[src/rtl/rx_sample_buffer_pkg.sv]
// Shared constants and types for the RX sample buffer.
// The overflow counter width is used only when RX_SAMPLE_BUFFER_OVF_CNT_EN is defined.
package rx_sample_buffer_pkg;

  localparam int DATA_W_DEF = 32;

  // Samples are packed as {I, Q}.
  localparam int I_MSB = 31;
  localparam int I_LSB = 16;
  localparam int Q_MSB = 15;
  localparam int Q_LSB = 0;

  localparam int OVF_CNT_W = 16;

  typedef struct packed {
    logic signed [I_MSB-I_LSB:0] i;
    logic signed [Q_MSB-Q_LSB:0] q;
  } iq_sample_t;

endpackage

[src/rtl/rx_sample_buffer_if.sv]
// Groups the upstream AXI-Stream sample input and the bus-side pop port.
// The slave modport is the buffer side; the master modport is the RX chain and bus side.
interface rx_sample_buffer_if #(
  parameter int DATA_W = 32
);
  logic              axis_tvalid_i;
  logic [DATA_W-1:0] axis_tdata_i;
  logic              axis_tready_o;
  logic              rd_en_i;
  logic [DATA_W-1:0] rd_data_o;
  logic              rd_valid_o;

  modport slave (
    input  axis_tvalid_i, axis_tdata_i, rd_en_i,
    output axis_tready_o, rd_data_o, rd_valid_o
  );

  modport master (
    output axis_tvalid_i, axis_tdata_i, rd_en_i,
    input  axis_tready_o, rd_data_o, rd_valid_o
  );
endinterface

[src/rtl/rx_sample_buffer_ram.sv]
// Simple dual-port sample storage: one write port and one registered read port.
// The array itself is never reset; only the read register is, so the popped-data output starts at zero.
module rx_sample_buffer_ram #(
  parameter int DATA_W = 32,
  parameter int ADDR_W = 4
) (
  input  logic              clk,
  input  logic              rst_n,
  input  logic              we_i,
  input  logic [ADDR_W-1:0] waddr_i,
  input  logic [DATA_W-1:0] wdata_i,
  input  logic              re_i,
  input  logic [ADDR_W-1:0] raddr_i,
  output logic [DATA_W-1:0] rdata_o
);

  logic [DATA_W-1:0] mem_q [2**ADDR_W];
  logic [DATA_W-1:0] rdata_q;

  always_ff @(posedge clk) begin
    if (we_i) begin
      mem_q[waddr_i] <= wdata_i;
    end
  end

  // The read register holds its value between pops.
  always_ff @(posedge clk) begin
    if (!rst_n) begin
      rdata_q <= '0;
    end else if (re_i) begin
      rdata_q <= mem_q[raddr_i];
    end
  end

  assign rdata_o = rdata_q;

endmodule

[src/rtl/rx_sample_buffer.sv]
// FIFO between the RX chain (AXI-Stream in) and a bus reader (pop on rd_en_i).
// Optional sticky-overflow counter output when RX_SAMPLE_BUFFER_OVF_CNT_EN is defined.
module rx_sample_buffer
  import rx_sample_buffer_pkg::*;
#(
  parameter int DEPTH_LOG2 = 4,
  parameter int DATA_W     = DATA_W_DEF
) (
  input  logic                  clk,
  input  logic                  rst_n,
  rx_sample_buffer_if.slave     bus,
  input  logic                  clr_overflow_i,
  output logic [DEPTH_LOG2:0]   count_o,
  output logic                  empty_o,
  output logic                  full_o,
  output logic                  overflow_o
`ifdef RX_SAMPLE_BUFFER_OVF_CNT_EN
  ,
  output logic [OVF_CNT_W-1:0]  ovf_count_o
`endif
);

  localparam logic [DEPTH_LOG2:0]   DEPTH   = {1'b1, {DEPTH_LOG2{1'b0}}};
  localparam logic [DEPTH_LOG2:0]   CNT_ONE = 1;
  localparam logic [DEPTH_LOG2-1:0] PTR_ONE = 1;

  logic [DEPTH_LOG2-1:0] wr_ptr_q, wr_ptr_d;
  logic [DEPTH_LOG2-1:0] rd_ptr_q, rd_ptr_d;
  logic [DEPTH_LOG2:0]   count_q, count_d;
  logic                  empty_q, full_q;
  logic                  rd_valid_q;
  logic                  overflow_q, overflow_d;
  logic                  push, pop, drop;
  logic [DATA_W-1:0]     rd_data;

  // Accept/drop decisions look only at registered full/empty, so tready never depends on rd_en_i.
  always_comb begin
    push       = bus.axis_tvalid_i && !full_q;
    drop       = bus.axis_tvalid_i && full_q;
    pop        = bus.rd_en_i && !empty_q;
    wr_ptr_d   = push ? wr_ptr_q + PTR_ONE : wr_ptr_q;
    rd_ptr_d   = pop  ? rd_ptr_q + PTR_ONE : rd_ptr_q;
    count_d    = count_q;
    case ({push, pop})
      2'b10:   count_d = count_q + CNT_ONE;
      2'b01:   count_d = count_q - CNT_ONE;
      default: count_d = count_q;
    endcase
    overflow_d = overflow_q;
    if (drop) begin
      overflow_d = 1'b1;
    end else if (clr_overflow_i) begin
      overflow_d = 1'b0;
    end
  end

  always_ff @(posedge clk) begin
    if (!rst_n) begin
      wr_ptr_q   <= '0;
      rd_ptr_q   <= '0;
      count_q    <= '0;
      empty_q    <= 1'b1;
      full_q     <= 1'b0;
      rd_valid_q <= 1'b0;
      overflow_q <= 1'b0;
    end else begin
      wr_ptr_q   <= wr_ptr_d;
      rd_ptr_q   <= rd_ptr_d;
      count_q    <= count_d;
      empty_q    <= (count_d == '0);
      full_q     <= (count_d == DEPTH);
      rd_valid_q <= pop;
      overflow_q <= overflow_d;
    end
  end

  // A pop never targets the slot being written: pop needs !empty, write needs !full.
  rx_sample_buffer_ram #(
    .DATA_W (DATA_W),
    .ADDR_W (DEPTH_LOG2)
  ) u_ram (
    .clk     (clk),
    .rst_n   (rst_n),
    .we_i    (push),
    .waddr_i (wr_ptr_q),
    .wdata_i (bus.axis_tdata_i),
    .re_i    (pop),
    .raddr_i (rd_ptr_q),
    .rdata_o (rd_data)
  );

  assign bus.axis_tready_o = !full_q;
  assign bus.rd_data_o     = rd_data;
  assign bus.rd_valid_o    = rd_valid_q;
  assign count_o           = count_q;
  assign empty_o           = empty_q;
  assign full_o            = full_q;
  assign overflow_o        = overflow_q;

`ifdef RX_SAMPLE_BUFFER_OVF_CNT_EN
  localparam logic [OVF_CNT_W-1:0] OVF_ONE = 1;

  logic [OVF_CNT_W-1:0] ovf_cnt_q, ovf_cnt_d;

  function automatic logic [OVF_CNT_W-1:0] sat_inc(input logic [OVF_CNT_W-1:0] v);
    return (&v) ? v : v + OVF_ONE;
  endfunction

  // A clear in the same cycle as a drop restarts the count at one.
  always_comb begin
    ovf_cnt_d = ovf_cnt_q;
    if (drop) begin
      ovf_cnt_d = clr_overflow_i ? OVF_ONE : sat_inc(ovf_cnt_q);
    end else if (clr_overflow_i) begin
      ovf_cnt_d = '0;
    end
  end

  always_ff @(posedge clk) begin
    if (!rst_n) begin
      ovf_cnt_q <= '0;
    end else begin
      ovf_cnt_q <= ovf_cnt_d;
    end
  end

  assign ovf_count_o = ovf_cnt_q;
`endif

endmodule

[src/flat_wrapper.sv]
// flat-port wrapper written by rule: the top's interface ports become plain ports
module rx_sample_buffer_flat import rx_sample_buffer_pkg::*;
#(
  parameter int DEPTH_LOG2 = 4,
  parameter int DATA_W     = DATA_W_DEF
)
  (clk, rst_n, clr_overflow_i, count_o, empty_o, full_o, overflow_o, bus_axis_tvalid_i, bus_axis_tdata_i, bus_rd_en_i, bus_axis_tready_o, bus_rd_data_o, bus_rd_valid_o);
  rx_sample_buffer_if #(.DATA_W(DATA_W)) bus_i ();
  input  logic clk;
  input  logic rst_n;
  input  logic clr_overflow_i;
  output logic [DEPTH_LOG2:0] count_o;
  output logic empty_o;
  output logic full_o;
  output logic overflow_o;
  input wire logic [$bits(bus_i.axis_tvalid_i)-1:0] bus_axis_tvalid_i;
  input wire logic [$bits(bus_i.axis_tdata_i)-1:0] bus_axis_tdata_i;
  input wire logic [$bits(bus_i.rd_en_i)-1:0] bus_rd_en_i;
  output wire logic [$bits(bus_i.axis_tready_o)-1:0] bus_axis_tready_o;
  output wire logic [$bits(bus_i.rd_data_o)-1:0] bus_rd_data_o;
  output wire logic [$bits(bus_i.rd_valid_o)-1:0] bus_rd_valid_o;
  assign bus_i.axis_tvalid_i = bus_axis_tvalid_i;
  assign bus_i.axis_tdata_i = bus_axis_tdata_i;
  assign bus_i.rd_en_i = bus_rd_en_i;
  assign bus_axis_tready_o = bus_i.axis_tready_o;
  assign bus_rd_data_o = bus_i.rd_data_o;
  assign bus_rd_valid_o = bus_i.rd_valid_o;
  rx_sample_buffer #(.DEPTH_LOG2(DEPTH_LOG2), .DATA_W(DATA_W)) u_core (.clk(clk), .rst_n(rst_n), .bus(bus_i), .clr_overflow_i(clr_overflow_i), .count_o(count_o), .empty_o(empty_o), .full_o(full_o), .overflow_o(overflow_o));
endmodule
[config.mk]
export PLATFORM = ihp-sg13g2
export DESIGN_NAME = rx_sample_buffer_flat
export DESIGN_NICKNAME = d
export VERILOG_FILES = /design/src/rtl/rx_sample_buffer_pkg.sv /design/src/rtl/rx_sample_buffer_if.sv /design/src/rtl/rx_sample_buffer_ram.sv /design/src/rtl/rx_sample_buffer.sv /design/src/flat_wrapper.sv
export SDC_FILE = /design/constraint.sdc
export NUM_CORES = 1
export LEC_CHECK = 0
export ABC_AREA = 1
export BUFFER_PORTS_ARGS = -buffer_cell sg13g2_buf_4
export CAP_MARGIN = 25
export CORE_MARGIN = 18
export CORE_UTILIZATION = 50
export CTS_CLUSTER_SIZE = 4
export DETAILED_ROUTE_END_ITERATION = 7
export PLACE_DENSITY = 0.66
export SLEW_MARGIN = 10
export SYNTH_ARGS = -nofsm -noshare
export SYNTH_HDL_FRONTEND = slang
export SYNTH_SLANG_ARGS = --single-unit
[constraint.sdc]
create_clock -name clk -period 2.7 [get_ports clk]
set_input_delay 0.405 -clock clk [delete_from_list [all_inputs] [get_ports clk]]
set_output_delay 0.405 -clock clk [all_outputs]
set_load 0.05 [all_outputs]
==> flow_summary.toml, run 1 <==
[detailed_routing]
viasPerCell = 5.91
firstDrtPassIters = 5
ant_nets = 0
drtIter0Drc = 1453
drc = 0
wl_um = 107000
vias = 22500
wire_per_inst_um = 28.1

[power_and_ir_drop]
p_sw_share_pct = 18.3
irDropWorstVdd_mv = 11.8
cellLeakagePower_nw = 2500
power.density_nw_per_um2 = 475
internal_power_mw = 24.0
p_switching_mw = 5.38
p_seq_share_pct = 43.1
combPwrFrac_pct = 7.3
power.share.clock_pct = 49.6

[synth]
synth_top_area_share_pct = 57.8
synth_cells = 2843
ys_seq_area_share_pct = 57.8
synth_top_cells_by_count = "nand2_1, dfrbpq_1, o21ai_1"
ys_seq_elements = 561
syn_area_um2 = 47500
synthDistinctLibCells = 29
ys.flop_type = "dfrbpq_1"
avgSynthCellArea_um2 = 16.7
synthTopCellsByArea = "dfrbpq_1, o21ai_1, nand2_1"
yosys.area.top_type = "dfrbpq_1"
synth_most_common_cell = "nand2_1"
yosysWarnings = 1

[die]
tap-cell-count = 0
row_count = 81
chipWidth_um = 344
io_pins = 79
die-area_um2 = 119000
initial_core_util_pct = 50.4
die_h_um = 344
core_um2 = 94200

[setup_path]
critPathLaunchType = "register"
critPathMaxFanout = 8
crit_required_ps = 2970
reg2reg_to = "u_core.u_ram.rdata_o[3]"
r2r_cells = 12
arrival_ps = 2310
crit_path_end_kind = "register"
path_class = "register to register"
r2r_start = "u_core.rd_ptr_q[1]"
reg2reg_setup_slack_ps = 660

[timing]
maxSlewHeadroom_pct = 80.3
fmax_ghz = 0.489
fin_crit_sh_pct = 75.7
slew_viol_final = 0
finalClockSkew_ps = 14.2
finalSetupViolCount = 0
drv_fanout = 1
final-hold-violation-count = 0
worstMarginPinSlew_ps = 495
hold_ws_ps = 200
setup_tns_ps = 0
rsz0062_at_grt = "no"
fin_crit_ps = 2040

[clock_tree]
clk_pin_slew_ps = 20
cts_tree = "done"
hold_buffers = 0
cts_buffers = 190
htreeDepth = 5
cts_root_buf = "buf_16"
cts_resized = 0
clockBufferDepth = 4
cts_sinks = 561
post-cts-setup-buffers = 0
insertion_delay_ps = 400

[layout]
ff_latch_area_um2 = 27500
nNetsFinal = 3831
num_antenna_cells = 0
final_layout_size_suffix_gt1_share_pct = 8.80
fill_cells = 4470
syn2layout_area_growth_pct = 30.4
fin_util_pct = 65.8
multi_input_area_um2 = 16900

[outcome]
status = "complete, but fails checks"
violations = "fanout limit"

[global_route]
track_usage_pct = 11.7
antenna_found_initial = 0
grt_pass1_vias = 22600
grt_pass1_wl_um = 162000
overflow = 0
grt_max_degree = 17

[worst_hold_path]
holdPathStages = 3
hold_class = "primary input to register"
hold_end = "u_core.u_ram.mem_q[11][21]"
hold_start = "bus_axis_tdata_i[21]"

[run]
max-cap-violations = 0

[placed_design]
gp_congestion = 0.458
placement.io_buffers = 78
dp_hpwl_um = 77700
-- cell families (layout without fill, tap and decap cells) --
group / count (synthesis) / count (layout) / share of synthesized area [%]
other: 1 / 561 / 0.0153
AND/OR/NAND/NOR: 1194 / 1194 / 20.3
AO/OA/AOI/OAI: 771 / 771 / 15.2
buffers and inverters: 313 / 717 / 6.59
XOR/XNOR: 3 / 3 / 0.0916
flip-flops: 561 / 561 / 57.8
-- registers in the layout, summed over array words and instances (netlist names) --
name,count
u_core.u_ram.mem_q,512
u_core.u_ram.rdata_o,32
u_core.count_o,5
u_core.rd_ptr_q,4
u_core.wr_ptr_q,4
u_core.bus.rd_valid_o,1
u_core.empty_o,1
u_core.full_o,1
u_core.overflow_o,1
-- worst max-delay path by stage --
stage                                   from                 endpoint  slack, ps  depth (start not counted)
final                     u_core.rd_ptr_q[1]  u_core.u_ram.rdata_o[3]        660                         12
after global routing      u_core.rd_ptr_q[1]  u_core.u_ram.rdata_o[3]        520                         12
after CTS                 u_core.rd_ptr_q[1]  u_core.u_ram.rdata_o[3]        690                         12
after detailed placement  u_core.rd_ptr_q[1]  u_core.u_ram.rdata_o[3]        630                         12
after global placement    u_core.rd_ptr_q[1]  u_core.u_ram.rdata_o[3]        670                         12
after floorplan                u_core.full_o           u_core.empty_o       1400                         12
-- power groups by stage --
| stage | logic [mW] | registers, mW | clock network (mW) |
|---|---|---|---|
| floorplan | 1.35 | 12.8 | 0 |
| global placement | 2.04 | 12.7 | 0 |
| detailed placement | 2.09 | 12.8 | 0 |
| CTS | 2.12 | 12.7 | 14.6 |
| global route | 2.38 | 12.7 | 15.0 |
| finish | 2.14 | 12.7 | 14.6 |
-- final cells by class --
cell class | instances | area share (%)
timing repair buffer | 454 | 6.36
clock buffer | 203 | 14.9
tie | 561 | 6.57
clock inverter | 2 | 0.0205
sequential | 561 | 44.4
inverter | 58 | 0.539
multi-input combinational | 1968 | 27.3
-- metrics by stage --
stage	total power, mW	worst slack [ps]	cell area (um^2)	std cells
3_3_place_gp	14.8	673	52700	3602
2_1_floorplan	14.1	1400	51600	3403
5_1_grt	30.1	523	61900	3807
6_report	29.4	656	61900	3807
4_1_cts	29.4	693	61900	3807
3_5_place_dp	14.8	633	52700	3602
-- per-layer routing --
metal / global-route usage (%) / vias to the layer above / wire length [um]
Metal3: 17.6 / 660 / 44300
Metal1: - / 11400 / -
Metal4: 0.399 / 6 / 5210
Metal2: 30.1 / 10400 / 57500
Metal5: 0 / - / 15
-- cell usage in the layout, fill, tap and decap left out, types with 13 or more instances in the layout --
master,Yosys,layout
buf_1,71,349
buf_4,49,83
inv_1,50,51
and2_1,14,14
buf_16,0,203
buf_2,111,22
a21oi_1,176,176
nand2_1,588,588
nor3_1,13,13
a22oi_1,31,31
nand2b_1,205,205
nor2_1,92,92
a221oi_1,26,26
tiehi,1,561
nand3_1,263,263
dfrbpq_1,561,561
o21ai_1,536,536
-- critical path: stages, from the launching register on --
cell and delay (ps):
dfrbpq_1 270, inv_4 100, nor2_2 220, buf_2 220, buf_2 160, buf_1 190, buf_1 230, a22oi_1 130
nand3_1 60, nand3_1 90, a21oi_1 130, a21oi_1 60, nor2_1 60
(Power assumes the default switching activity.)
==> run 2, diff against run 1 <==
--- a/config.mk
+++ b/config.mk
@@ -5,14 +5,14 @@
 export SDC_FILE = /design/constraint.sdc
 export NUM_CORES = 1
 export LEC_CHECK = 0
-export ABC_AREA = 1
+export ABC_AREA = 0
 export BUFFER_PORTS_ARGS = -buffer_cell sg13g2_buf_4
 export CAP_MARGIN = 25
 export CORE_MARGIN = 18
 export CORE_UTILIZATION = 50
 export CTS_CLUSTER_SIZE = 4
 export DETAILED_ROUTE_END_ITERATION = 7
-export PLACE_DENSITY = 0.66
+export PLACE_DENSITY = 0.69
 export SLEW_MARGIN = 10
 export SYNTH_ARGS = -nofsm -noshare
 export SYNTH_HDL_FRONTEND = slang
==> constraint.sdc (replaced) <==
create_clock -name clk -period 1.8 [get_ports clk]
set_input_delay 0.27 -clock clk [delete_from_list [all_inputs] [get_ports clk]]
set_output_delay 0.27 -clock clk [all_outputs]
set_load 0.05 [all_outputs]
==> flow_summary.toml, run 2 <==
[clock_tree]
htreeDepth = 5
cts_root_buf = "buf_16"
cts_tree = "done"
insertion_delay_ps = 400
post-cts-setup-buffers = 0
clk_pin_slew_ps = 20
cts_resized = 0
clockBufferDepth = 4
cts_sinks = 561
hold_buffers = 0
cts_buffers = 190

[timing]
final-hold-violation-count = 0
finalSetupViolCount = 0
drv_fanout = 1
fmax_ghz = 0.663
setup_tns_ps = 0
worstMarginPinSlew_ps = 742
fin_crit_ps = 1510
rsz0062_at_grt = "no"
hold_ws_ps = 71.7
fin_crit_sh_pct = 83.8
setup_slack_ps = 292
finalClockSkew_ps = 9.12
slew_viol_final = 0
maxSlewHeadroom_pct = 70.4

[setup_path]
path_class = "register to register"
arrival_ps = 1780
critPathLaunchType = "register"
crit_required_ps = 2070
crit_path_end_kind = "register"
critPathMaxFanout = 8

[detailed_routing]
wire_per_inst_um = 34.4
wl_metal3_um = 38800
viasPerCell = 5.88
firstDrtPassIters = 4
wl_um = 87600
drtIter0Drc = 639
vias = 15000
drt-metal2-wl_um = 47700
wl_metal4_um = 1120
drc = 0
ant_nets = 0

[global_route]
grt_pass1_wl_um = 132000
antenna_found_initial = 0
grt_max_degree = 17
track_usage_pct = 9.73
overflow = 0
grt_pass1_vias = 16700

[power_and_ir_drop]
combPwrFrac_pct = 7.2
cellLeakagePower_nw = 2640
p_total_mw = 44.6
p_seq_share_pct = 43.8
power.share.clock_pct = 49.1
p_switching_mw = 7.36
internal_power_mw = 37.2
irDropWorstVdd_mv = 74.2
power.density_nw_per_um2 = 729
p_sw_share_pct = 16.5

[synth]
syn_area_um2 = 47400
yosysWarnings = 1
yosys.area.top_type = "dfrbpq_1"
ys_seq_elements = 561
synth_cells = 1662
synthTopCellsByArea = "dfrbpq_1, mux2_1, mux4_1"
ys.flop_type = "dfrbpq_1"
synth_most_common_cell = "dfrbpq_1"
synthDistinctLibCells = 34
ys_seq_area_share_pct = 57.9
synth_top_cells_by_count = "dfrbpq_1, mux2_1, mux4_1"
synth_top_area_share_pct = 57.9
avgSynthCellArea_um2 = 28.5

[layout]
regMostFlops = "u_core.u_ram.mem_q"
nNetsFinal = 2574
final_layout_size_suffix_gt1_share_pct = 16.1
num_antenna_cells = 0
largest_reg_flops = 512
fin_util_pct = 64.9
final_cell_mix = "dfrbpq_1, tiehi, mux2_1"
syn2layout_area_growth_pct = 28.9
fill_cells = 3991

[run]
max-cap-violations = 0

[worst_hold_path]
hold_class = "primary input to register"

[outcome]
violations = "fanout limit"
status = "complete, but fails checks"

[die]
io_pins = 79
die_h_um = 344
core_um2 = 94200
die-area_um2 = 118000
chipWidth_um = 344
tap-cell-count = 0
initial_core_util_pct = 50.3
row_count = 81

[placed_design]
gp_congestion = 0.460
place_ws_ps = 60.4
dp_hpwl_um = 61600
placement.io_buffers = 78
-- run 2: changes by cell type after synthesis, moves of 172 or more --
cell	delta
a21oi_1	-172
mux2_1	+542
nand2_1	-526
nand2b_1	-198
nand3_1	-225
o21ai_1	-532
-- run 2: kinds of logic after synthesis --
kind of cell | Yosys count | share of synthesized area [%]
multiplexers | 668 | 30.9
flip-flops | 561 | 57.9
buffers and inverters | 201 | 6.48
AND/OR/NAND/NOR | 172 | 3.28
AO/OA/AOI/OAI | 47 | 1.06
XOR/XNOR | 12 | 0.367
other | 1 | 0.0153
-- run 2: area by class of cell --
| type | instances | area [um^2] | area share [%] |
|---|---|---|---|
| tie | 561 | 4070 | 6.66 |
| inverter | 8 | 49.0 | 0.0801 |
| multi-input combinational | 899 | 16900 | 27.6 |
| timing repair buffer | 316 | 3450 | 5.64 |
| sequential | 561 | 27500 | 45.0 |
| clock buffer | 203 | 9210 | 15.1 |
| clock inverter | 2 | 12.7 | 0.0208 |
-- run 2: final timing paths --
| check | cells past startpoint | start | to | slack [ps] |
|---|---|---|---|---|
| worst min register to register | 2 | u_core.u_ram.rdata_o[12] | u_core.u_ram.rdata_o[12] | 300 |
| worst max register to register | 5 | u_core.empty_o | u_core.u_ram.rdata_o[23] | 290 |
| worst max-delay path | 5 | u_core.empty_o | u_core.u_ram.rdata_o[23] | 290 |
| worst min-delay path | 2 | bus_axis_tdata_i[27] | u_core.u_ram.mem_q[0][27] | 70 |
-- run 2: power by group through the flow --
stage                     registers (mW)  logic [mW]  clock network [mW]
after detailed placement            19.6        3.16                   0
after floorplan                     19.5        2.51                   0
after global routing                19.6        3.42                22.6
final                               19.5        3.20                21.9
after CTS                           19.5        3.20                21.9
after global placement              19.6        3.13                   0
-- run 2: through the flow --
stage | area (um^2) | instances
6_report | 61100 | 2550
5_1_grt | 61100 | 2550
4_1_cts | 61100 | 2550
3_5_place_dp | 51900 | 2345
3_3_place_gp | 51900 | 2345
2_1_floorplan | 51500 | 2222
-- run 2: worst max-delay path, stage by stage (launching register included) --
cell,delay [ps]
dfrbpq_1,190
nor2b_2,110
nor2_1,590
buf_1,330
nand2_1,120
nand3_1,50
-- run 2: per-layer routing --
layer / up-vias / share of wire, % / GRT usage (%)
Metal5: - / 0 / 0
Metal4: 0 / 1.3 / 0.0535
Metal3: 107 / 44 / 15.8
Metal2: 7027 / 54 / 23.9
Metal1: 7854 / - / -
==> run 3, diff against run 2 <==
--- a/config.mk
+++ b/config.mk
@@ -12,7 +12,7 @@
 export CORE_UTILIZATION = 50
 export CTS_CLUSTER_SIZE = 4
 export DETAILED_ROUTE_END_ITERATION = 7
-export PLACE_DENSITY = 0.69
+export PLACE_DENSITY = 0.66
 export SLEW_MARGIN = 10
 export SYNTH_ARGS = -nofsm -noshare
 export SYNTH_HDL_FRONTEND = slang
==> constraint.sdc (replaced) <==
create_clock -name clk -period 1.47 [get_ports clk]
set_input_delay 0.2205 -clock clk [delete_from_list [all_inputs] [get_ports clk]]
set_output_delay 0.2205 -clock clk [all_outputs]
set_load 0.05 [all_outputs]
==> flow_summary.toml, run 3 (synthesis gave the netlist of run 2 again) <==
[placed_design]
place_ws_ps = -40.8
place_area_um2 = 52800
placement.io_buffers = 78
dp_hpwl_um = 63200
gp_congestion = 0.465

[die]
core_um2 = 94200
chipWidth_um = 344
initial_core_util_pct = 50.3
die_h_um = 344
row_count = 81
tap-cell-count = 0
io_pins = 79
die-area_um2 = 118000

[clock_tree]
cts_sinks = 561
cts_root_buf = "buf_16"
clk_pin_slew_ps = 20
insertion_delay_ps = 400
htreeDepth = 5
cts_tree = "done"
cts_buffers = 190
clockBufferDepth = 4

[layout]
multi_input_area_um2 = 16900
fill_cells = 3918
regMostFlops = "u_core.u_ram.mem_q"
num_antenna_cells = 0
final_cell_mix = "dfrbpq_1, tiehi, mux2_1"
ff_latch_area_um2 = 27500
fin_area_um2 = 62500
largest_reg_flops = 512
syn2layout_area_growth_pct = 31.7
final_layout_size_suffix_gt1_share_pct = 17.8
nNetsFinal = 2613

[setup_path]
arrival_ps = 1690
critPathLaunchType = "primary input"
r2r_cells = 5
path_class = "primary input to register"
reg2reg_setup_slack_ps = 130
crit_path_end_kind = "register"
critPathMaxFanout = 6
crit_required_ps = 1740
r2r_start = "u_core.full_o"
reg2reg_to = "u_core.u_ram.mem_q[4][2]"

[timing]
final-hold-violation-count = 0
hold_ws_ps = 46.1
setup_tns_ps = 0
maxSlewHeadroom_pct = 87.3
rsz0062_at_grt = "yes"
finalClockSkew_ps = 12.6
slew_viol_final = 0
fin_crit_sh_pct = 96.3
fin_crit_ps = 1420
worstMarginPinSlew_ps = 319
setup_slack_ps = 55.0
drv_fanout = 1
fmax_ghz = 0.707
finalSetupViolCount = 0

[detailed_routing]
vias = 15200
drc = 0
drt-metal2-wl_um = 49200
firstDrtPassIters = 5
wire_per_inst_um = 34.2
wl_metal4_um = 1540
wl_metal3_um = 37800
viasPerCell = 5.88
wl_um = 88500
ant_nets = 0
drtIter0Drc = 606

[power_and_ir_drop]
p_total_mw = 54.6
irDropWorstVdd_mv = 18.5
power.density_nw_per_um2 = 875
cellLeakagePower_nw = 2600

[global_route]
track_usage_pct = 9.85
grt_pass1_wl_um = 132000
antenna_found_initial = 0
grt_max_degree = 17
grt_pass1_vias = 16900
overflow = 0

[worst_hold_path]
hold_end = "u_core.u_ram.mem_q[5][19]"
hold_start = "bus_axis_tdata_i[19]"
holdPathStages = 2
hold_class = "primary input to register"

[outcome]
status = "complete, but fails checks"
violations = "fanout limit"

[run]
max-cap-violations = 0
run 3: cell count changes in the layout (fill, tap and decap cells not counted), sizes merged:
| cell | change |
|---|---|
| buf | +15 |
| dlygate4sd3 | +24 |
run 3: worst max-delay path by stage:
stage	cells after the start	endpoint	start	slack [ps]
4_1_cts	8	u_core.u_ram.mem_q[15][1]	bus_axis_tvalid_i	20
5_1_grt	8	u_core.u_ram.mem_q[10][19]	bus_axis_tvalid_i	-3
2_1_floorplan	8	u_core.u_ram.mem_q[15][10]	u_core.full_o	290
6_report	8	u_core.u_ram.mem_q[13][11]	bus_axis_tvalid_i	50
3_5_place_dp	7	u_core.u_ram.mem_q[15][9]	bus_axis_tvalid_i	-40
3_3_place_gp	8	u_core.u_ram.mem_q[1][27]	bus_axis_tvalid_i	-5
run 3: worst max-delay path, cell delays in order:
cell and delay (ps):
dlygate4sd3_1 360, buf_4 100, nor2b_2 150, nand3b_1 130, buf_2 140, nor2_2 210
buf_4 210, mux2_1 170
run 3: report_power, final:
group	switching (mW)	total [mW]	internal, mW
clock	6.72	26.7	20.0
sequential	0.687	23.9	23.2
combinational	1.54	4.04	2.50
run 3: area by class of cell:
class / count / area share (%)
sequential: 561 / 44.0
clock buffer: 203 / 14.7
inverter: 8 / 0.0784
tie: 561 / 6.52
clock inverter: 2 / 0.0203
timing repair buffer: 355 / 7.61
multi-input combinational: 899 / 27.0
run 3: what timing repair did:
item,CTS,global route
endpoints found under the setup margin,0,60
endpoints found under the hold margin,56,1
gates resized for setup,0,2
setup buffers,0,2
hold buffers,23,1
run 3: per-stage QoR:
| stage | instances | utilization [%] |
|---|---|---|
| after detailed placement | 2358 | 56.0 |
| after floorplan | 2222 | - |
| after global routing | 2589 | 66.3 |
| final | 2589 | 66.3 |
| after global placement | 2358 | 56.0 |
| after CTS | 2586 | 66.2 |
run 3: metal layers:
layer / up-vias / global-route usage, % / part of all wire [%]
Metal3: 162 / 15.5 / 43
Metal4: 0 / 0.278 / 1.7
Metal1: 7954 / - / -
Metal5: - / 0 / 0
Metal2: 7108 / 24.5 / 56
